This run uses the IHP SG13G2 PDK with a modified .lib file. The gates' delay, capacitance and power values were changed, so the results differ from those of the original IHP SG13G2. The other PDK files (.lef, .gds, wire RC) are unchanged.

File: config.mk
export PLATFORM = ihp-sg13g2
export DESIGN_NAME = alarme_porta
export DESIGN_NICKNAME = d
export VERILOG_FILES = /design/src/rtl/fechadura_pkg.sv /design/src/rtl/temporizador_porta.sv /design/src/rtl/alarme_porta.sv
export SDC_FILE = /design/constraint.sdc
export NUM_CORES = 1
export LEC_CHECK = 0
export BUFFER_PORTS_ARGS = -buffer_cell sg13g2_buf_4
export CORE_ASPECT_RATIO = 1.75
export CORE_MARGIN = 22
export CORE_UTILIZATION = 55
export CTS_BUF_LIST = sg13g2_buf_8
export CTS_CLUSTER_SIZE = 7
export DETAILED_ROUTE_END_ITERATION = 10
export GPL_TIMING_DRIVEN = 0
export LIB_FILES = /design/modified/sg13g2_stdcell_typ_1p20V_25C.lib
export PLACE_DENSITY = 0.82
export RECOVER_POWER = 100
export SLEW_MARGIN = 0
export SYNTH_ARGS = -nofsm -noshare
export SYNTH_HDL_FRONTEND = slang
export SYNTH_SLANG_ARGS = --single-unit
File: constraint.sdc
create_clock -name clk -period 1.5 [get_ports clk]
set_input_delay 0.15 -clock clk [delete_from_list [all_inputs] [get_ports clk]]
set_output_delay 0.15 -clock clk [all_outputs]
set_load 0.05 [all_outputs]
File: src/rtl/fechadura_pkg.sv
// rtl/fechadura_pkg.sv - shared door-alarm types and timeout limits
package fechadura_pkg;

   typedef enum logic [1:0] {
      FECHADA    = 2'd0,
      CONTANDO   = 2'd1,
      ALARME     = 2'd2,
      SILENCIADO = 2'd3
   } estado_porta_t;

   localparam int TEMPO_MIN = 5;
   localparam int TEMPO_MAX = 60;

endpackage

File: src/rtl/temporizador_porta.sv
// rtl/temporizador_porta.sv - one door channel: open-time counter and alarm FSM
module temporizador_porta
   import fechadura_pkg::*;
#(
   parameter int W_CNT = 16
) (
   input  logic             clk,
   input  logic             rst,
   input  logic             aberta,
   input  logic [W_CNT-1:0] limite,
   input  logic             silenciar,
   output logic             alarme,
   output logic             alarme_prox
);

   estado_porta_t    r_estado;
   estado_porta_t    w_estado_prox;
   logic [W_CNT-1:0] r_cnt;
   logic [W_CNT-1:0] w_cnt_prox;
   logic [W_CNT-1:0] w_cnt_inc;

   assign w_cnt_inc = (r_cnt == {W_CNT{1'b1}}) ? r_cnt : r_cnt + 1'b1;

   always_comb begin
      w_estado_prox = r_estado;
      w_cnt_prox    = r_cnt;
      if (!aberta) begin
         w_estado_prox = FECHADA;
         w_cnt_prox    = '0;
      end else begin
         case (r_estado)
            FECHADA: begin
               w_estado_prox = CONTANDO;
               w_cnt_prox    = {{(W_CNT-1){1'b0}}, 1'b1};
            end
            CONTANDO: begin
               w_cnt_prox = w_cnt_inc;
               // >= so a shortened timeout fires on the next edge for late counts
               if (w_cnt_inc >= limite)
                  w_estado_prox = silenciar ? SILENCIADO : ALARME;
            end
            ALARME: begin
               w_cnt_prox = w_cnt_inc;
               if (silenciar)
                  w_estado_prox = SILENCIADO;
            end
            default: begin
               w_cnt_prox = w_cnt_inc;
            end
         endcase
      end
   end

   always_ff @(posedge clk) begin
      if (rst) begin
         r_estado <= FECHADA;
         r_cnt    <= '0;
      end else begin
         r_estado <= w_estado_prox;
         r_cnt    <= w_cnt_prox;
      end
   end

   assign alarme      = (r_estado == ALARME);
   assign alarme_prox = (w_estado_prox == ALARME) && !rst;

endmodule

File: src/rtl/alarme_porta.sv
// rtl/alarme_porta.sv - multi-door open-timeout alarm with channel encoder and buzzer
module alarme_porta
   import fechadura_pkg::*;
#(
   parameter int N_PORTAS     = 2,
   parameter int CICLOS_SEG   = 1000,
   parameter int TEMPO_PADRAO = 5,
   parameter int MODO_BIP     = 0,
   parameter int PERIODO_BIP  = 250
) (
   input  logic                        clk,
   input  logic                        rst,
   input  logic [N_PORTAS-1:0]         sensor_contato,
   input  logic [N_PORTAS-1:0]         tranca,
   input  logic [5:0]                  tempo_cfg,
   input  logic                        tempo_cfg_valid,
   input  logic                        silenciar,
   output logic [N_PORTAS-1:0]         alarme_ativo,
   output logic [$clog2(N_PORTAS):0]   canal_alarme,
   output logic                        bip
);

   localparam int W_CNT   = $clog2(60*CICLOS_SEG+1);
   localparam int W_CANAL = $clog2(N_PORTAS) + 1;
   localparam int W_FASE  = $clog2(PERIODO_BIP+1);

   logic [5:0]          r_tempo;
   logic [W_CNT-1:0]    w_limite;
   logic [N_PORTAS-1:0] w_alarme;
   logic [N_PORTAS-1:0] w_alarme_prox;
   logic [W_CANAL-1:0]  w_canal_prox;
   logic [W_CANAL-1:0]  r_canal;
   logic [W_FASE-1:0]   r_fase;
   logic                r_bip;
   logic                w_alguma_prox;

   always_ff @(posedge clk) begin
      if (rst)
         r_tempo <= 6'(TEMPO_PADRAO);
      else if (tempo_cfg_valid && (tempo_cfg >= 6'(TEMPO_MIN)) && (tempo_cfg <= 6'(TEMPO_MAX)))
         r_tempo <= tempo_cfg;
   end

   assign w_limite = W_CNT'(32'(r_tempo) * CICLOS_SEG);

   genvar g;
   generate
      for (g = 0; g < N_PORTAS; g++) begin : g_canal
         temporizador_porta #(
            .W_CNT (W_CNT)
         ) u_temporizador (
            .clk         (clk),
            .rst         (rst),
            .aberta      (sensor_contato[g] && !tranca[g]),
            .limite      (w_limite),
            .silenciar   (silenciar),
            .alarme      (w_alarme[g]),
            .alarme_prox (w_alarme_prox[g])
         );
      end
   endgenerate

   // Encoder and buzzer register the next alarm vector so they track alarme_ativo edge for edge
   always_comb begin
      w_canal_prox = {W_CANAL{1'b1}};
      for (int i = N_PORTAS-1; i >= 0; i--) begin
         if (w_alarme_prox[i])
            w_canal_prox = W_CANAL'(i);
      end
   end

   assign w_alguma_prox = |w_alarme_prox;

   always_ff @(posedge clk) begin
      if (rst) begin
         r_canal <= {W_CANAL{1'b1}};
         r_fase  <= '0;
         r_bip   <= 1'b0;
      end else begin
         r_canal <= w_canal_prox;
         if (!w_alguma_prox) begin
            r_fase <= '0;
            r_bip  <= 1'b0;
         end else if (MODO_BIP == 0) begin
            r_bip <= 1'b1;
         end else if (!(|w_alarme)) begin
            r_fase <= '0;
            r_bip  <= 1'b1;
         end else if (r_fase == W_FASE'(PERIODO_BIP-1)) begin
            r_fase <= '0;
            r_bip  <= !r_bip;
         end else begin
            r_fase <= r_fase + 1'b1;
         end
      end
   end

   assign alarme_ativo = w_alarme;
   assign canal_alarme = r_canal;
   assign bip          = r_bip;

endmodule

File: ihp-sg13g2_excerpts/config.mk
# Excerpt of ihp-sg13g2/config.mk
# A value set with ?= is a default, which the design's own settings replace.
export DONT_USE_CELLS += \
sg13g2_lgcp_1 \
sg13g2_sighold \
sg13g2_slgcp_1 \
sg13g2_dfrbp_2
export IO_PLACER_V ?= Metal2
export IO_PLACER_H ?= Metal3
export CORE_MARGIN ?= 17.5
export PLACE_DENSITY ?= 0.65
export MIN_ROUTING_LAYER    ?= Metal2
export MAX_ROUTING_LAYER    ?= Metal5
File: ihp-sg13g2_excerpts/tech.lef
# Excerpt of ihp-sg13g2/lef/sg13g2_tech.lef
LAYER Metal1
  TYPE ROUTING ;
  DIRECTION HORIZONTAL ;
  PITCH 0.42 ;
  WIDTH 0.16 ;
END Metal1
LAYER Metal2
  TYPE ROUTING ;
  DIRECTION VERTICAL ;
  PITCH 0.48 ;
  WIDTH 0.20 ;
END Metal2
LAYER Metal3
  TYPE ROUTING ;
  DIRECTION HORIZONTAL ;
  PITCH 0.42 ;
  WIDTH 0.20 ;
END Metal3
LAYER Metal4
  TYPE ROUTING ;
  DIRECTION VERTICAL ;
  PITCH 0.48 ;
  WIDTH 0.20 ;
END Metal4
LAYER Metal5
  TYPE ROUTING ;
  DIRECTION HORIZONTAL ;
  PITCH 0.42 ;
  WIDTH 0.20 ;
END Metal5
# Excerpt of ihp-sg13g2/lef/sg13g2_stdcell.lef
SITE CoreSite
  CLASS CORE ;
  SIZE 0.48 BY 3.78 ;
END CoreSite
File: ihp-sg13g2_excerpts/setRC.tcl
# Excerpt of ihp-sg13g2/setRC.tcl
# Resistance in kohm and capacitance in pF, per um of wire. Final timing uses extracted values instead.
set_layer_rc -layer Metal2 -resistance 2.53519E-03 -capacitance 1.69121E-04
set_layer_rc -layer Metal3 -resistance 1.54329E-03 -capacitance 1.82832E-04
set_layer_rc -layer Metal4 -resistance 6.31424E-04 -capacitance 1.66454E-04
set_layer_rc -layer Metal5 -resistance 6.84051E-04 -capacitance 8.57431E-05
set_wire_rc -signal -resistance 2.07259E-03 -capacitance 1.73072E-04
set_wire_rc -clock -resistance 2.48603E-03 -capacitance 1.44812E-04
File: ihp-sg13g2_excerpts/modified/cells.lib
/* modified .lib (not the original values) */
/* An excerpt, not the whole library; the values are the modified ones that the flow read. It holds,
   for a selection of cell families, the type with the most total area after synthesis (run 1). It
   also covers part of the worst setup path after layout (run 1). Some of that path's arcs have
   their delay table, with only the index points near the path's slews and loads. Of an arc's
   conditions, only those that set its delay on the path are kept. The other tables are samples, cut
   to their first index points. Other cells, attributes and tables are omitted. */
/* /design/modified/sg13g2_stdcell_typ_1p20V_25C.lib (modified) */
library (sg13g2_stdcell_typ_1p20V_25C) {
  delay_model : table_lookup;
  capacitive_load_unit (1,pf);
  leakage_power_unit : "1pW";
  time_unit : "1ns";
  voltage_unit : "1V";
  nom_voltage : 1.2;
  power_lut_template (POWER_7x7ds1) {
    variable_1 : input_transition_time;
    variable_2 : total_output_net_capacitance;
  }
  lu_table_template (TIMING_DELAY_7x7ds1) {
    variable_1 : input_net_transition;
    variable_2 : total_output_net_capacitance;
  }
  power_lut_template (passive_POWER_7x1ds1) {
    variable_1 : input_transition_time;
  }
  cell (sg13g2_a21o_1) {
    area : 12.7008;
    pin (X) {
      direction : "output";
      function : "((A1*A2)+B1)";
      timing () {
        related_pin : "B1";
        timing_sense : positive_unate;
        timing_type : combinational;
        when : "(A1 * !A2)";
        cell_fall (TIMING_DELAY_7x7ds1) {
          index_1 ("0.0186, 0.0966");
          index_2 ("0.001, 0.0234");
          values ( \
            "0.0928444, 0.159396", \
            "0.126227, 0.193161" \
          );
        }
      }
    }
    pin (A1) {
      direction : "input";
      capacitance : 0.00184795;
      rise_capacitance : 0.00184279;
      fall_capacitance : 0.00185313;
    }
    pin (A2) {
      direction : "input";
      capacitance : 0.00190899;
      rise_capacitance : 0.00193895;
      fall_capacitance : 0.00187903;
    }
    pin (B1) {
      direction : "input";
      capacitance : 0.00178951;
      rise_capacitance : 0.00183325;
      fall_capacitance : 0.00174577;
    }
  }
  cell (sg13g2_a21oi_1) {
    area : 9.072;
    cell_leakage_power : 87.0025;
    pin (Y) {
      direction : "output";
      function : "!((A1*A2)+B1)";
      internal_power () {
        related_pin : "B1";
        rise_power (POWER_7x7ds1) {
          index_1 ("0.0186, 0.0966");
          index_2 ("0.001, 0.0234");
          values ( \
            "0.00213864, 0.00256534", \
            "0.00208195, 0.00232801" \
          );
        }
      }
    }
    pin (A1) {
      direction : "input";
      capacitance : 0.00204947;
      rise_capacitance : 0.00203043;
      fall_capacitance : 0.00206851;
    }
    pin (A2) {
      direction : "input";
      capacitance : 0.00207365;
      rise_capacitance : 0.00210516;
      fall_capacitance : 0.00204215;
    }
    pin (B1) {
      direction : "input";
      capacitance : 0.00195724;
      rise_capacitance : 0.00200518;
      fall_capacitance : 0.0019093;
    }
  }
  cell (sg13g2_and3_2) {
    area : 12.7008;
    pin (X) {
      direction : "output";
      function : "(A*B*C)";
      timing () {
        related_pin : "A";
        timing_sense : positive_unate;
        timing_type : combinational;
        cell_fall (TIMING_DELAY_7x7ds1) {
          index_1 ("0.0186, 0.0966, 0.174");
          index_2 ("0.001, 0.0468");
          values ( \
            "0.0760808, 0.144199", \
            "0.116551, 0.185708", \
            "0.144407, 0.216191" \
          );
        }
      }
    }
    pin (A) {
      direction : "input";
      capacitance : 0.00171149;
      rise_capacitance : 0.00170899;
      fall_capacitance : 0.00171399;
    }
    pin (B) {
      direction : "input";
      capacitance : 0.00169105;
      rise_capacitance : 0.00172246;
      fall_capacitance : 0.00165965;
    }
    pin (C) {
      direction : "input";
      capacitance : 0.00169365;
      rise_capacitance : 0.00173259;
      fall_capacitance : 0.00165471;
    }
  }
  cell (sg13g2_and4_1) {
    area : 14.5152;
    cell_leakage_power : 186.848;
    pin (X) {
      direction : "output";
      function : "(A*B*C*D)";
    }
    pin (A) {
      direction : "input";
      capacitance : 0.00158775;
      rise_capacitance : 0.00157879;
      fall_capacitance : 0.0015967;
    }
    pin (B) {
      direction : "input";
      capacitance : 0.00167218;
      rise_capacitance : 0.00169527;
      fall_capacitance : 0.00164908;
    }
    pin (C) {
      direction : "input";
      capacitance : 0.0016691;
      rise_capacitance : 0.00169843;
      fall_capacitance : 0.00163976;
    }
    pin (D) {
      direction : "input";
      capacitance : 0.00167443;
      rise_capacitance : 0.00171009;
      fall_capacitance : 0.00163877;
    }
  }
  cell (sg13g2_buf_2) {
    area : 9.072;
    pin (X) {
      direction : "output";
      function : "A";
      timing () {
        related_pin : "A";
        timing_sense : positive_unate;
        timing_type : combinational;
        cell_rise (TIMING_DELAY_7x7ds1) {
          index_1 ("0.0186, 0.0966, 0.174, 0.3294, 0.6408");
          index_2 ("0.001, 0.0468, 0.078");
          values ( \
            "0.0364444, 0.0820313, 0.110479", \
            "0.0607805, 0.10707, 0.135486", \
            "0.0765265, 0.123779, 0.152238", \
            "0.0993148, 0.149316, 0.177312", \
            "0.130609, 0.187037, 0.214739" \
          );
        }
      }
    }
    pin (A) {
      direction : "input";
      capacitance : 0.00225256;
      rise_capacitance : 0.00229018;
      fall_capacitance : 0.00221495;
    }
  }
  cell (sg13g2_buf_8) {
    area : 23.5872;
    cell_leakage_power : 969.766;
    pin (X) {
      direction : "output";
      function : "A";
    }
    pin (A) {
      direction : "input";
      capacitance : 0.00736657;
      rise_capacitance : 0.00748961;
      fall_capacitance : 0.00724354;
    }
  }
  cell (sg13g2_dfrbpq_1) {
    area : 48.9888;
    cell_leakage_power : 566.673;
    pin (Q) {
      direction : "output";
      function : "IQ";
      timing () {
        related_pin : "CLK";
        timing_sense : non_unate;
        timing_type : rising_edge;
        cell_fall (TIMING_DELAY_7x7ds1) {
          index_1 ("0.0186, 0.0966");
          index_2 ("0.001, 0.0234, 0.039");
          values ( \
            "0.107999, 0.146383, 0.170612", \
            "0.134326, 0.172797, 0.197122" \
          );
        }
      }
    }
    pin (CLK) {
      direction : "input";
      capacitance : 0.00227114;
      rise_capacitance : 0.00243487;
      fall_capacitance : 0.00208012;
      internal_power () {
        rise_power (passive_POWER_7x1ds1) {
          index_1 ("0.0186, 0.0966");
          values ( \
            "0.012041, 0.0116199" \
          );
        }
      }
    }
    pin (D) {
      direction : "input";
      capacitance : 0.00116409;
      rise_capacitance : 0.00115581;
      fall_capacitance : 0.00117237;
    }
    pin (RESET_B) {
      direction : "input";
      capacitance : 0.00417106;
      rise_capacitance : 0.0041792;
      fall_capacitance : 0.00416427;
    }
    ff (IQ,IQN) {
      clear : "RESET_B'";
      clocked_on : "CLK";
      next_state : "D";
    }
  }
  cell (sg13g2_inv_1) {
    area : 5.4432;
    cell_leakage_power : 77.4939;
    pin (Y) {
      direction : "output";
      function : "!(A)";
      timing () {
        related_pin : "A";
        timing_sense : negative_unate;
        timing_type : combinational;
        cell_rise (TIMING_DELAY_7x7ds1) {
          index_1 ("0.0186, 0.0966, 0.174");
          index_2 ("0.001, 0.0234, 0.039");
          values ( \
            "0.0146009, 0.0602768, 0.0909773", \
            "0.0282817, 0.0904391, 0.122363", \
            "0.0351161, 0.114331, 0.149978" \
          );
        }
      }
    }
    pin (A) {
      direction : "input";
      capacitance : 0.00240866;
      rise_capacitance : 0.00245213;
      fall_capacitance : 0.0023652;
    }
  }
  cell (sg13g2_mux2_1) {
    area : 18.144;
    cell_leakage_power : 310.387;
    pin (X) {
      direction : "output";
      function : "(!S*A0)+(S*A1)";
      timing () {
        related_pin : "A0";
        timing_sense : positive_unate;
        timing_type : combinational;
        cell_rise (TIMING_DELAY_7x7ds1) {
          index_1 ("0.0186, 0.0966");
          index_2 ("0.001, 0.0234");
          values ( \
            "0.0590995, 0.111927", \
            "0.0856657, 0.138743" \
          );
        }
      }
    }
    pin (A0) {
      direction : "input";
      capacitance : 0.00247469;
      rise_capacitance : 0.00251248;
      fall_capacitance : 0.00243689;
    }
    pin (A1) {
      direction : "input";
      capacitance : 0.0025673;
      rise_capacitance : 0.00260494;
      fall_capacitance : 0.00252966;
    }
    pin (S) {
      direction : "input";
      capacitance : 0.00449478;
      rise_capacitance : 0.00453597;
      fall_capacitance : 0.00445359;
    }
  }
  cell (sg13g2_nand3_1) {
    area : 9.072;
    pin (Y) {
      direction : "output";
      function : "!(A*B*C)";
      timing () {
        related_pin : "C";
        timing_sense : negative_unate;
        timing_type : combinational;
        cell_rise (TIMING_DELAY_7x7ds1) {
          index_1 ("0.0186, 0.0966");
          index_2 ("0.001, 0.0234");
          values ( \
            "0.0222845, 0.0680848", \
            "0.0438451, 0.0991103" \
          );
        }
      }
    }
    pin (A) {
      direction : "input";
      capacitance : 0.00201584;
      rise_capacitance : 0.00204102;
      fall_capacitance : 0.00199066;
    }
    pin (B) {
      direction : "input";
      capacitance : 0.00210664;
      rise_capacitance : 0.00218044;
      fall_capacitance : 0.00203285;
    }
    pin (C) {
      direction : "input";
      capacitance : 0.00208542;
      rise_capacitance : 0.00217017;
      fall_capacitance : 0.00200066;
    }
  }
  cell (sg13g2_nand4_1) {
    area : 10.8864;
    cell_leakage_power : 72.3417;
    pin (Y) {
      direction : "output";
      function : "!(A*B*C*D)";
    }
    pin (A) {
      direction : "input";
      capacitance : 0.00200972;
      rise_capacitance : 0.00203173;
      fall_capacitance : 0.00198771;
    }
    pin (B) {
      direction : "input";
      capacitance : 0.00210724;
      rise_capacitance : 0.00217489;
      fall_capacitance : 0.00203958;
    }
    pin (C) {
      direction : "input";
      capacitance : 0.00212035;
      rise_capacitance : 0.00219689;
      fall_capacitance : 0.0020438;
    }
    pin (D) {
      direction : "input";
      capacitance : 0.00209954;
      rise_capacitance : 0.00218489;
      fall_capacitance : 0.00201419;
    }
  }
  cell (sg13g2_nor2_1) {
    area : 7.2576;
    cell_leakage_power : 98.679;
    pin (Y) {
      direction : "output";
      function : "!(A+B)";
      timing () {
        related_pin : "A";
        timing_sense : negative_unate;
        timing_type : combinational;
        cell_rise (TIMING_DELAY_7x7ds1) {
          index_1 ("0.0186, 0.0966, 0.174");
          index_2 ("0.001, 0.0234, 0.039");
          values ( \
            "0.0264272, 0.108938, 0.165498", \
            "0.0413347, 0.128545, 0.185296", \
            "0.0494348, 0.145653, 0.203128" \
          );
        }
      }
    }
    pin (A) {
      direction : "input";
      capacitance : 0.00218929;
      rise_capacitance : 0.00216877;
      fall_capacitance : 0.00220981;
    }
    pin (B) {
      direction : "input";
      capacitance : 0.00210172;
      rise_capacitance : 0.00215479;
      fall_capacitance : 0.00204864;
    }
  }
  cell (sg13g2_o21ai_1) {
    area : 9.072;
    cell_leakage_power : 89.9144;
    pin (Y) {
      direction : "output";
      function : "!((A1+A2)*B1)";
      timing () {
        related_pin : "A2";
        timing_sense : negative_unate;
        timing_type : combinational;
        cell_fall (TIMING_DELAY_7x7ds1) {
          index_1 ("0.0186, 0.0966");
          index_2 ("0.001, 0.0234");
          values ( \
            "0.0216273, 0.0735201", \
            "0.0344111, 0.0928076" \
          );
        }
      }
      internal_power () {
        related_pin : "B1";
        rise_power (POWER_7x7ds1) {
          index_1 ("0.0186, 0.0966, 0.174");
          index_2 ("0.001, 0.0234, 0.039");
          values ( \
            "0.00141543, 0.00184466, 0.00183829", \
            "0.00128725, 0.0016474, 0.00167997", \
            "0.00141118, 0.0015265, 0.00164046" \
          );
        }
      }
    }
    pin (A1) {
      direction : "input";
      capacitance : 0.00236009;
      rise_capacitance : 0.00242493;
      fall_capacitance : 0.00229524;
    }
    pin (A2) {
      direction : "input";
      capacitance : 0.00233842;
      rise_capacitance : 0.00246928;
      fall_capacitance : 0.00220756;
    }
    pin (B1) {
      direction : "input";
      capacitance : 0.00224674;
      rise_capacitance : 0.00230973;
      fall_capacitance : 0.00218375;
    }
  }
  cell (sg13g2_or2_1) {
    area : 9.072;
    cell_leakage_power : 134.427;
    pin (X) {
      direction : "output";
      function : "(A+B)";
      timing () {
        related_pin : "A";
        timing_sense : positive_unate;
        timing_type : combinational;
        cell_fall (TIMING_DELAY_7x7ds1) {
          index_1 ("0.0186, 0.0966");
          index_2 ("0.001, 0.0234");
          values ( \
            "0.0927283, 0.157376", \
            "0.122088, 0.187558" \
          );
        }
      }
    }
    pin (A) {
      direction : "input";
      capacitance : 0.00222187;
      rise_capacitance : 0.00221337;
      fall_capacitance : 0.00223037;
    }
    pin (B) {
      direction : "input";
      capacitance : 0.00206741;
      rise_capacitance : 0.00211406;
      fall_capacitance : 0.00202074;
    }
  }
  cell (sg13g2_tiehi) {
    area : 7.2576;
    cell_leakage_power : 59.8081;
    pin (L_HI) {
      direction : "output";
      function : "1";
    }
  }
  cell (sg13g2_xnor2_1) {
    area : 14.5152;
    cell_leakage_power : 179.186;
    pin (Y) {
      direction : "output";
      function : "!(A^B)";
      timing () {
        related_pin : "A";
        timing_sense : non_unate;
        timing_type : combinational;
        cell_rise (TIMING_DELAY_7x7ds1) {
          index_1 ("0.0186, 0.0966, 0.174");
          index_2 ("0.001, 0.0234, 0.039");
          values ( \
            "0.0565719, 0.193872, 0.287401", \
            "0.0852153, 0.227326, 0.321234", \
            "0.103009, 0.256222, 0.350941" \
          );
        }
      }
    }
    pin (A) {
      direction : "input";
      capacitance : 0.00584666;
      rise_capacitance : 0.00588118;
      fall_capacitance : 0.00581214;
    }
    pin (B) {
      direction : "input";
      capacitance : 0.00529184;
      rise_capacitance : 0.00531399;
      fall_capacitance : 0.00526969;
    }
  }
}
# results with the modified .lib
* Yosys cells after proc, flatten, opt, wreduce, memory -nomap -nowiden
Index checks and enable logic that the tools add are counted.
Storage, ports and cells: register bits 45, latch bits 0, memory bits (writable) 0, memory bits (read-only) 0, bits of input ports 14, memories 0
Operators by class: add/sub/neg operators 2, $mul 1, div/mod/pow operators 0, order comparisons 4, equal/unequal tests 8, shifts and indexed selects 0, muxes and demuxes 16, bitwise gates (word level) 2, reduce and logical (&&, ||, !) cells 16
Operators by type and width (number):
- $add 16x1->16 const B | 2
- $eq 16x16->1 const B | 2
- $ge 16x16->1 | 2
- $mux 16 | 2
- $mux 2 | 8
- $mul 6x7->13 const B | 1
- $pmux 2 s3 | 2
- $eq 2x2->1 const B | 4
- $ge 6x3->1 const B | 1
- $le 6x6->1 const B | 1
- $logic_and 1x1->1 | 6
- $reduce_or 2->1 | 3
- $reduce_or 3->1 | 2
- $eq 2x1->1 const B | 2
- $logic_not 2->1 | 2
- $mux 1 | 4
- $logic_not 1->1 | 3
- $not 1->1 | 2

* Logic depth before layout (Yosys ltp)
Gate-level depths: netlist (run 1).
depth after elaboration 10, depth in mapped cells 14

* Hierarchy
From an unflattened synthesis (run 1), not the netlist that was laid out.
Unflattened totals: cells, all modules 606, area total of the unflattened synthesis 7663.8 µm²
Modules (own cells, without submodules):
- temporizador_porta | times used 2, cells an instance 241, area each 3086.2 µm², sequential area each 881.8 µm²
- alarme_porta | times used 1, cells an instance 124, area each 1491.4 µm², sequential area each 440.9 µm²

* Least setup slack after synthesis (run 1)
OpenSTA, ideal clock, no wires.
path type reg-to-reg, start register g_canal[0].u_temporizador.r_cnt[1], end register r_bip, in the netlist bip, arrival 1.161 ns, setup slack 0.255 ns, stages on the path, launching flop included 13, clock period less this slack 1.245 ns, cells stage by stage dfrbpq_1 buf_8 nand4_1 buf_4 xnor2_1 a221oi_1 a22oi_1 a221oi_1 or4_1 a221oi_1 o21ai_1 and3_2 a21o_1
On the way: word-level cells in the longest chain between the ends 10, elaborated cells on any way between the ends 11
Ends and longest elaborated chain:
- start: declaration | line temporizador_porta.sv:18 | logic [W_CNT-1:0] r_cnt;
- start signal: assignment | line temporizador_porta.sv:60 | r_cnt <= w_cnt_prox;
- $add 16x1->16 / $eq 16x16->1 (equally long branches) | line temporizador_porta.sv:22 | assign w_cnt_inc = (r_cnt == {W_CNT{1'b1}}) ? r_cnt : r_cnt + 1'b1;
- $mux 16 * | line temporizador_porta.sv:22
- $ge 16x16->1 * | line temporizador_porta.sv:39 | if (w_cnt_inc >= limite)
- $mux 2 * | line temporizador_porta.sv:39
- $pmux 2 s3 * | line temporizador_porta.sv:31 | case (r_estado)
- $mux 2 * | line temporizador_porta.sv:27 | if (!aberta) begin
- $eq 2x2->1 * | line temporizador_porta.sv:65 | assign alarme_prox = (w_estado_prox == ALARME) && !rst;
- $logic_and 1x1->1 * | line temporizador_porta.sv:65
- $reduce_or 2->1 * | line alarme_porta.sv:72 | assign w_alguma_prox = |w_alarme_prox;
- $mux 1 * | line alarme_porta.sv:81 | if (!w_alguma_prox) begin
- end signal: assignment | line alarme_porta.sv:91 | r_bip <= !r_bip;
- end: declaration | line alarme_porta.sv:34 | logic r_bip;
Mark *: on every way between the ends. The rest lies on a longest branch, timed or not. A chain may end at the register's enable or synchronous reset.

* Final worst setup path (run 1)
start register r_tempo[1], end register r_bip, in the netlist bip
On the way: word-level cells in the longest chain between the ends 9, elaborated cells on any way between the ends 15
Ends and longest elaborated chain:
- start: declaration | line alarme_porta.sv:27 | logic [5:0] r_tempo;
- start signal: assignment | line alarme_porta.sv:39 | r_tempo <= 6'(TEMPO_PADRAO);
- start signal: assignment | line alarme_porta.sv:41 | r_tempo <= tempo_cfg;
- $mul 6x7->13 * | line alarme_porta.sv:44 | assign w_limite = W_CNT'(32'(r_tempo) * CICLOS_SEG);
- $ge 16x16->1 | line temporizador_porta.sv:39
- $mux 2 | line temporizador_porta.sv:39
- $pmux 2 s3 | line temporizador_porta.sv:31
- $mux 2 | line temporizador_porta.sv:27
- $eq 2x2->1 | line temporizador_porta.sv:65
- $logic_and 1x1->1 | line temporizador_porta.sv:65
- $reduce_or 2->1 * | line alarme_porta.sv:72
- $mux 1 * | line alarme_porta.sv:81
Marked as above.

* Cells and area after synthesis (run 1), for the excerpt's cell types
Instances and area:
- dfrbpq_1 | number 45, total area 2204.5 µm²
- o21ai_1 | number 45, total area 408.2 µm²
- a21oi_1 | number 42, total area 381.0 µm²
- nor2_1 | number 49, total area 355.6 µm²
- nand4_1 | number 28, total area 304.8 µm²
- buf_8 | number 12, total area 283.0 µm²
- nand3_1 | number 27, total area 244.9 µm²
- xnor2_1 | number 12, total area 174.2 µm²
- and4_1 | number 10, total area 145.2 µm²
- mux2_1 | number 8, total area 145.2 µm²
- inv_1 | number 26, total area 141.5 µm²
- a21o_1 | number 11, total area 139.7 µm²
- buf_2 | number 13, total area 117.9 µm²
- or2_1 | number 11, total area 99.8 µm²
- and3_2 | number 1, total area 12.7 µm²
- tiehi | number 1, total area 7.3 µm²
- types not in the excerpt (24) | number 225, total area 2265.7 µm²
- all cells | number 566, total area 7431.3 µm²

* Worst setup path after layout (run 1), arc by arc
Extracted parasitics: loads include the wires, and delays are computed at the effective capacitance, not at the whole load.
Start of the path: path type reg-to-reg, clock arrival at the launching flip-flop 0.1009 ns
Arcs:
- dfrbpq_1 | timing arc CLK -> Q, edges rise -> fall, input wire delay 0.0000 ns, input slew 0.0158 ns, fanout 1, load capacitance 0.0083 pF, cell delay 0.1196 ns, output arrival 0.2204 ns
- buf_8 | timing arc A -> X, edges fall -> fall, input wire delay 0.0001 ns, input slew 0.0240 ns, fanout 3, load capacitance 0.0225 pF, cell delay 0.0475 ns, output arrival 0.2680 ns
- buf_16 | timing arc A -> X, edges fall -> fall, input wire delay 0.0004 ns, input slew 0.0154 ns, fanout 2, load capacitance 0.0235 pF, cell delay 0.0426 ns, output arrival 0.3110 ns
- buf_16 | timing arc A -> X, edges fall -> fall, input wire delay 0.0004 ns, input slew 0.0132 ns, fanout 6, load capacitance 0.0230 pF, cell delay 0.0418 ns, output arrival 0.3533 ns
- or2_1 | timing arc A -> X, edges fall -> fall, input wire delay 0.0003 ns, input slew 0.0130 ns, fanout 2, load capacitance 0.0055 pF, cell delay 0.1037 ns, output arrival 0.4573 ns
- a21o_1 | timing arc B1 -> X, edges fall -> fall, input wire delay 0.0000 ns, input slew 0.0340 ns, fanout 1, load capacitance 0.0028 pF, cell delay 0.1047 ns, output arrival 0.5621 ns
- a221oi_1 | timing arc B1 -> Y, edges fall -> rise, input wire delay 0.0000 ns, input slew 0.0277 ns, fanout 1, load capacitance 0.0122 pF, cell delay 0.2048 ns, output arrival 0.7669 ns
- buf_2 | timing arc A -> X, edges rise -> rise, input wire delay 0.0003 ns, input slew 0.2183 ns, fanout 3, load capacitance 0.0080 pF, cell delay 0.0903 ns, output arrival 0.8575 ns
- buf_2 | timing arc A -> X, edges rise -> rise, input wire delay 0.0000 ns, input slew 0.0236 ns, fanout 1, load capacitance 0.0098 pF, cell delay 0.0468 ns, output arrival 0.9043 ns
- buf_8 | timing arc A -> X, edges rise -> rise, input wire delay 0.0002 ns, input slew 0.0203 ns, fanout 3, load capacitance 0.0178 pF, cell delay 0.0411 ns, output arrival 0.9456 ns
- o21ai_1 | timing arc A2 -> Y, edges rise -> fall, input wire delay 0.0000 ns, input slew 0.0144 ns, fanout 1, load capacitance 0.0064 pF, cell delay 0.0334 ns, output arrival 0.9790 ns
- nand3_1 | timing arc C -> Y, edges fall -> rise, input wire delay 0.0001 ns, input slew 0.0336 ns, fanout 2, load capacitance 0.0071 pF, cell delay 0.0394 ns, output arrival 1.0184 ns
- nand4_1 | timing arc C -> Y, edges rise -> fall, input wire delay 0.0001 ns, input slew 0.0352 ns, fanout 1, load capacitance 0.0086 pF, cell delay 0.1032 ns, output arrival 1.1216 ns
- a221oi_1 | timing arc C1 -> Y, edges fall -> rise, input wire delay 0.0002 ns, input slew 0.0921 ns, fanout 1, load capacitance 0.0043 pF, cell delay 0.1165 ns, output arrival 1.2383 ns
- buf_2 | timing arc A -> X, edges rise -> rise, input wire delay 0.0000 ns, input slew 0.1278 ns, fanout 2, load capacitance 0.0166 pF, cell delay 0.0829 ns, output arrival 1.3212 ns
- o21ai_1 | timing arc A2 -> Y, edges rise -> fall, input wire delay 0.0005 ns, input slew 0.0308 ns, fanout 2, load capacitance 0.0058 pF, cell delay 0.0349 ns, output arrival 1.3566 ns
- and3_2 | timing arc A -> X, edges fall -> fall, input wire delay 0.0000 ns, input slew 0.0291 ns, fanout 3, load capacitance 0.0128 pF, cell delay 0.0990 ns, output arrival 1.4557 ns
- a21o_1 | timing arc B1 -> X, edges fall -> fall, input wire delay 0.0002 ns, input slew 0.0371 ns, fanout 1, load capacitance 0.0044 pF, cell delay 0.1107 ns, output arrival 1.5666 ns
End of the path: arrival 1.5667 ns, required time 1.5202 ns, setup slack -0.0465 ns

# results with the modified .lib
==> results of run 1 <==
[stage by stage]
| stage | std cells | hold WS, ns | area, um2 | power [W] | worst slack (ns) |
|---|---|---|---|---|---|
| global placement | 627 | 0.229 | 8000 | 0.00205 | -0.0409 |
| detailed placement | 647 | 0.240 | 8140 | 0.00207 | -0.131 |
| CTS | 670 | 0.164 | 8480 | 0.00262 | 0.000121 |
| floorplan | 610 | 0.210 | 7750 | 0.00199 | 0.255 |
| global route | 689 | 0.169 | 8690 | 0.00273 | -0.121 |
| finish | 689 | 0.180 | 8690 | 0.00264 | -0.0465 |
[metal layers]
layer	global-route usage, %	share of wire, %	up-vias
Metal2	26.0	56	2034
Metal4	1.60	13	9
Metal3	8.87	30	305
Metal5	0	0.30	-
Metal1	-	-	2212
[timing repair]
action	in CTS	in global routing
setup buffers	11	20
resized for setup	10	20
setup endpoints to repair	4	7
pin swaps	8	22
[power groups by stage]
stage	Clock (W)	Combinational, W	Sequential, W
6_report	0.000534	0.000320	0.00178
5_1_grt	0.000594	0.000350	0.00178
4_1_cts	0.000550	0.000283	0.00178
3_5_place_dp	0	0.000275	0.00179
3_3_place_gp	0	0.000254	0.00179
2_1_floorplan	0	0.000194	0.00179
[worst max path at each step]
stage	from	endpoint	slack (ns)	cells after the start
CTS	r_tempo[1]	bip	0.0001	16
global placement	g_canal[0].u_temporizador.r_cnt[1]	bip	-0.04	12
finish	r_tempo[1]	bip	-0.05	17
detailed placement	r_tempo[1]	bip	-0.13	14
floorplan	g_canal[0].u_temporizador.r_cnt[1]	bip	0.26	12
global route	r_tempo[3]	bip	-0.12	17
[worst max-delay path: stages (launching register included)]
cell and delay (ns):
dfrbpq_1 0.12, buf_8 0.05, buf_16 0.04, buf_16 0.04, or2_1 0.10, a21o_1 0.10, a221oi_1 0.20, buf_2 0.09
buf_2 0.05, buf_8 0.04, o21ai_1 0.03, nand3_1 0.04, nand4_1 0.10, a221oi_1 0.12, buf_2 0.08, o21ai_1 0.03
and3_2 0.10, a21o_1 0.11
[cell type report]
cell class                      instances  area [um2]  share of cell area (%)
Inverter                               27         149                    1.71
Tie cell                               45         327                    3.76
Multi-Input combinational cell        423        4270                    49.1
Timing Repair Buffer                   67         680                    7.83
Clock buffer                            9         212                    2.44
Buffer                                 70         833                    9.58
Sequential cell                        45        2200                    25.4
Clock inverter                          3        16.3                   0.188
[sequential cells by signal (all words and copies together), names as in the netlist]
signal and cells:
g_canal.u_temporizador.r_cnt 32, g_canal.u_temporizador.r_estado 4, canal_alarme 2, bip 1, r_tempo 6
[cell families after synthesis]
group / Yosys count / share of synthesized area [%]
xor+xnor: 13 / 2.54
compound gates: 127 / 17.5
buf+inv: 97 / 13.6
flops: 45 / 29.7
mux: 8 / 1.95
other cells: 1 / 0.0977
simple gates: 275 / 34.7
[cells in the final DEF (no fill, tap or decap), types with 12 or more instances in the layout]
cell and instances:
nor3_1 25, buf_1 76, nand2_1 38, buf_2 19
nand4_1 28, o21ai_1 45, nand2b_1 17, inv_1 29
and2_1 15, a221oi_1 14, nand3_1 27, a21oi_1 35
buf_4 26, a22oi_1 14, nor2_1 49, buf_8 22
dfrbpq_1 45, tiehi 45, nor2b_1 19, xnor2_1 12
==> impl_metrics.py, run 1 <==
metrics = {
    "status": {
        "outcome": "complete, but fails checks",
        "violations": "setup timing",
    },
    "global_route": {
        "grt_overflow": 0,
        "first_global_vias": 3972,
        "antenna_found_initial": 0,
        "grt_usage_pct": 8.49,
        "grt_pass1_wl_um": 25200,
        "grt_max_degree": 9,
    },
    "setup_path": {
        "cp-end-kind": "flip-flop",
        "worst_ep_required_time_ns": 1.52,
        "path_class": "flip-flop to flip-flop",
        "crit_arrival_ns": 1.57,
        "r2r_end": "bip",
        "crit_fanout": 6,
        "cp-start-kind": "flip-flop",
        "r2r_start": "r_tempo[1]",
        "regToRegSetupSlack_ns": -0.05,
        "r2r.worst_path.cells": 17,
    },
    "power": {
        "p_comb_share_pct": 12.1,
        "vdd_drop_max_mv": 3.46,
        "p_per_area_nw_per_um2": 304,
        "swShare_pct": 17.2,
        "p_int_w": 0.00218,
        "p_leak_nw": 350,
        "p_clk_share_pct": 20.2,
        "p_sw_w": 0.000454,
        "seq_power_share_pct": 67.6,
    },
    "layout": {
        "n_antenna_cell": 0,
        "fin_util_pct": 65.8,
        "area_growth_pct": 16.9,
        "fillers": 714,
        "drive_gt1_share_pct": 12.9,
        "nNetsFinal": 702,
    },
    "floorplanning": {
        "die_h_um": 198,
        "floorplan.initialDensity_pct": 56.3,
        "coreArea_um2": 13200,
        "taps": 0,
        "rows": 40,
        "io_pins": 19,
        "die_area_um2": 26100,
        "die_x_um": 132,
    },
    "cts": {
        "ctsLongestPathBuffers": 2,
        "htree_levels": 3,
        "cts_tree": "built",
        "holdBufCountCts": 0,
        "root_buffer": "buf_8",
        "path_clk_slew_ns": 0.02,
        "clock-sinks": 45,
        "clock_latency_ns": 0.10,
        "cts_buffers": 9,
    },
    "drt": {
        "via_per_inst": 6.62,
        "drc": 0,
        "drt_iter0_markers": 315,
        "drt_wl_total_um": 16200,
        "vias": 4560,
        "firstDrtPassIters": 4,
        "ant_nets": 0,
        "wl_metal4_um": 2170,
        "wire_per_inst_um": 23.5,
        "wl_metal3_um": 4840,
        "wl_metal2_um": 9150,
    },
    "synthesis": {
        "synthTopCellsByArea": "dfrbpq_1 30%, o21ai_1 5.5%, a21oi_1 5.1%",
        "yosysTopAreaCell": "dfrbpq_1",
        "yosysWarnings": 1,
        "synth.top_cells.by_count": "49 x nor2_1, 45 x dfrbpq_1, 45 x o21ai_1",
        "ys_types": 40,
        "ys.flop_type": "dfrbpq_1",
        "synth-seq-area-share_pct": 29.7,
        "synth_top_area_share_pct": 29.7,
        "netlist_area_um2": 7430,
        "synth_most_common_cell": "nor2_1",
        "yosys_register_bits": 45,
        "synth_area_per_cell_um2": 13.1,
        "syn_inst": 566,
    },
    "timing": {
        "drv_fanout": 0,
        "finalHoldViolCount": 0,
        "setup_slack_ns": -0.0465,
        "period_minus_slack_ns": 1.55,
        "slew_viol_final": 0,
        "slew_headroom_pct": 91.3,
        "fmax_ghz": 0.647,
        "setup_viol": 4,
        "tns_ns": -0.0903,
        "rsz0062_at_grt": "true",
        "timing.final.crit_share_pct": 103,
        "worstMarginPinSlew_ns": 0.218,
        "worst_clock_skew_ns": 0.00163,
    },
    "min_path": {
        "min_from": "sensor_contato[1]",
        "whs_endpoint": "g_canal[1].u_temporizador.r_estado[0]",
        "whs_path_depth": 3,
        "hold_class": "primary input to flip-flop",
    },
    "place": {
        "io_buffers": 17,
        "gp_congestion": 0.479,
        "dp_hpwl_um": 12900,
    },
    "job": {
        "cap_violations": 0,
    },
}
(Power assumes the default switching activity.)
==> inputs of run 2 (changes only) <==
Settings changed: ABC_AREA set to 1, PLACE_DENSITY 0.82 to 0.83.
# results with the modified .lib
==> run 2 against run 1 <==
Effect of this change:
- the run now ends clean
- clock skew hardly changed
- via count decreased by 29%
- count of clock-buffer cells in the layout stayed put
- synthesized area fell by 18%
- sequential cell count unchanged
==> impl_metrics.py, run 2 <==
metrics = {
    "global_route": {
        "antenna_found_initial": 0,
        "first_global_vias": 2959,
        "grt_pass1_wl_um": 16900,
        "grt_usage_pct": 6.48,
        "grt_overflow": 0,
        "grt_max_degree": 9,
    },
    "drt": {
        "drt_wl_total_um": 10800,
        "wl_metal4_um": 528,
        "drt_iter0_markers": 180,
        "wl_metal3_um": 3340,
        "drc": 0,
        "wl_metal2_um": 6880,
        "ant_nets": 0,
        "via_per_inst": 5.16,
        "vias": 3234,
        "firstDrtPassIters": 4,
        "wire_per_inst_um": 17.1,
    },
    "timing": {
        "drv_fanout": 0,
        "worstMarginPinSlew_ns": 0.184,
        "worst_clock_skew_ns": 0.00155,
        "period_minus_slack_ns": 1.44,
        "slew_viol_final": 0,
        "slew_headroom_pct": 92.7,
        "finalHoldViolCount": 0,
        "timing.final.crit_share_pct": 96.3,
        "tns_ns": 0,
        "setup_viol": 0,
        "rsz0062_at_grt": "true",
        "fmax_ghz": 0.692,
    },
    "synthesis": {
        "synthTopCellsByArea": "dfrbpq_1 36%, nor2_1 15%, nand2_1 5.9%",
        "synth_top_area_share_pct": 36.0,
        "yosys_register_bits": 45,
        "synth.top_cells.by_count": "125 x nor2_1, 64 x inv_1, 50 x nand2_1",
        "synth-seq-area-share_pct": 36.0,
        "synth_most_common_cell": "nor2_1",
        "netlist_area_um2": 6120,
        "ys_types": 28,
        "ys.flop_type": "dfrbpq_1",
        "yosysWarnings": 1,
        "synth_area_per_cell_um2": 12.1,
        "syn_inst": 508,
        "yosysTopAreaCell": "dfrbpq_1",
    },
    "floorplanning": {
        "taps": 0,
        "die_x_um": 124,
        "rows": 36,
        "die_h_um": 184,
        "coreArea_um2": 10800,
        "floorplan.initialDensity_pct": 56.8,
        "die_area_um2": 22700,
        "io_pins": 19,
    },
    "power": {
        "p_int_w": 0.00227,
        "seq_power_share_pct": 62.7,
        "p_per_area_nw_per_um2": 389,
        "p_leak_nw": 267,
        "swShare_pct": 20.4,
        "p_clk_share_pct": 18.5,
        "p_sw_w": 0.000581,
        "p_comb_share_pct": 18.8,
        "vdd_drop_max_mv": 3.45,
    },
    "setup_path": {
        "path_class": "flip-flop to flip-flop",
        "cp-end-kind": "flip-flop",
        "crit_fanout": 6,
        "max_stage_delay_ns": 0.12,
        "cp-start-kind": "flip-flop",
        "cp_slowest_cell": "dfrbpq_2",
        "crit_arrival_ns": 1.47,
        "worst_ep_required_time_ns": 1.52,
    },
    "cts": {
        "cts_tree": "built",
        "clock-sinks": 45,
        "clock_latency_ns": 0.10,
        "root_buffer": "buf_8",
        "htree_levels": 3,
        "ctsLongestPathBuffers": 2,
        "path_clk_slew_ns": 0.02,
        "cts_buffers": 9,
    },
    "place": {
        "dp.cells": 574,
        "gp_congestion": 0.498,
        "dp_hpwl_um": 8500,
        "io_buffers": 18,
    },
    "status": {
        "outcome": "complete, no violations",
    },
    "layout": {
        "final_cells": 627,
        "drive_gt1_share_pct": 14.5,
        "seq_area_um2": 2210,
        "multi_input_comb_area_um2": 3410,
        "top_register": "g_canal.u_temporizador.r_cnt",
        "reg_top3": "g_canal.u_temporizador.r_cnt: 32 flops, r_tempo: 6 flops, g_canal.u_temporizador.r_estado: 4 flops",
        "final_cell_mix": "118 x nor2_1, 66 x inv_1, 54 x buf_1",
        "final_common_cell": "nor2_1",
        "nNetsFinal": 640,
        "area_growth_pct": 19.8,
        "largest_reg_flops": 32,
        "fillers": 581,
        "n_antenna_cell": 0,
    },
    "job": {
        "cap_violations": 0,
    },
    "min_path": {
        "hold_class": "primary input to flip-flop",
    },
}
[run 2: cell count changes after synthesis, sizes merged, moves of 15 or more]
cell,before,now
buf,70,18
nand2,39,54
inv,27,67
nand4,28,0
nor2,50,137
nor2b,20,43
[run 2: repair_timing]
item                       4_1_cts  5_1_grt
resized for setup                2       25
setup endpoints to repair        7        7
pin swaps                        7       24
hold buffers                     0        0
setup buffers                    9       32
[run 2: final timing paths]
path	to	slack, ns	cells after the start	from
max	bip	0.06	26	g_canal[1].u_temporizador.r_cnt[1]
min	r_tempo[3]	0.18	3	tempo_cfg[3]
max reg2reg	bip	0.06	26	g_canal[1].u_temporizador.r_cnt[1]
min reg2reg	g_canal[0].u_temporizador.r_estado[1]	0.22	2	g_canal[0].u_temporizador.r_estado[1]
[run 2: stage by stage]
| step | utilization (%) | setup WS [ns] | hold slack [ns] | power, W | cell area, um2 |
|---|---|---|---|---|---|
| CTS | 65.2 | 0.00179 | 0.165 | 0.00284 | 7030 |
| global route | 68.1 | -0.0913 | 0.176 | 0.00299 | 7340 |
| finish | 68.1 | 0.0557 | 0.175 | 0.00285 | 7340 |
| floorplan | - | 0.235 | 0.200 | 0.00219 | 6440 |
| global placement | 62.2 | -0.0554 | 0.213 | 0.00228 | 6700 |
| detailed placement | 62.5 | -0.167 | 0.218 | 0.00230 | 6730 |
[run 2: cell families (layout without fill, tap and decap cells)]
logic type,count (synthesis),in the layout,share of synthesized area (%)
AND/OR/NAND/NOR,293,293,40.7
buffers and inverters,85,160,9.10
AO/OA/AOI/OAI,67,67,10.0
flip-flops,45,45,36.0
XOR/XNOR,17,17,4.03
other,1,45,0.119
[run 2: final cells by class]
class	count	area share, %
Inverter	67	5.17
Multi-Input combinational cell	377	46.5
Timing Repair Buffer	63	8.11
Sequential cell	45	30.2
Buffer	18	2.55
Tie cell	45	4.45
Clock inverter	3	0.223
Clock buffer	9	2.89
[run 2: layer usage]
| layer | track usage, % | part of all wire [%] | vias to the layer above |
|---|---|---|---|
| Metal4 | 0.0837 | 4.9 | 0 |
| Metal1 | - | - | 1811 |
| Metal5 | 0 | 0 | - |
| Metal3 | 7.62 | 31 | 83 |
| Metal2 | 19.9 | 64 | 1340 |
[run 2: power by group through the flow]
stage	registers (W)	logic, W	clock network [W]
after CTS	0.00179	0.000508	0.000547
after global placement	0.00180	0.000485	0
final	0.00179	0.000536	0.000528
after global routing	0.00179	0.000606	0.000591
after detailed placement	0.00180	0.000505	0
after floorplan	0.00180	0.000397	0
[run 2: critical path: cells and delay by family, from the launching register on]
kind | cells | cell delay [ns]
and+or+nand+nor | 19 | 0.89
AOI/OAI and AO/OA | 3 | 0.13
buffers and inverters | 4 | 0.24
DFF | 1 | 0.12
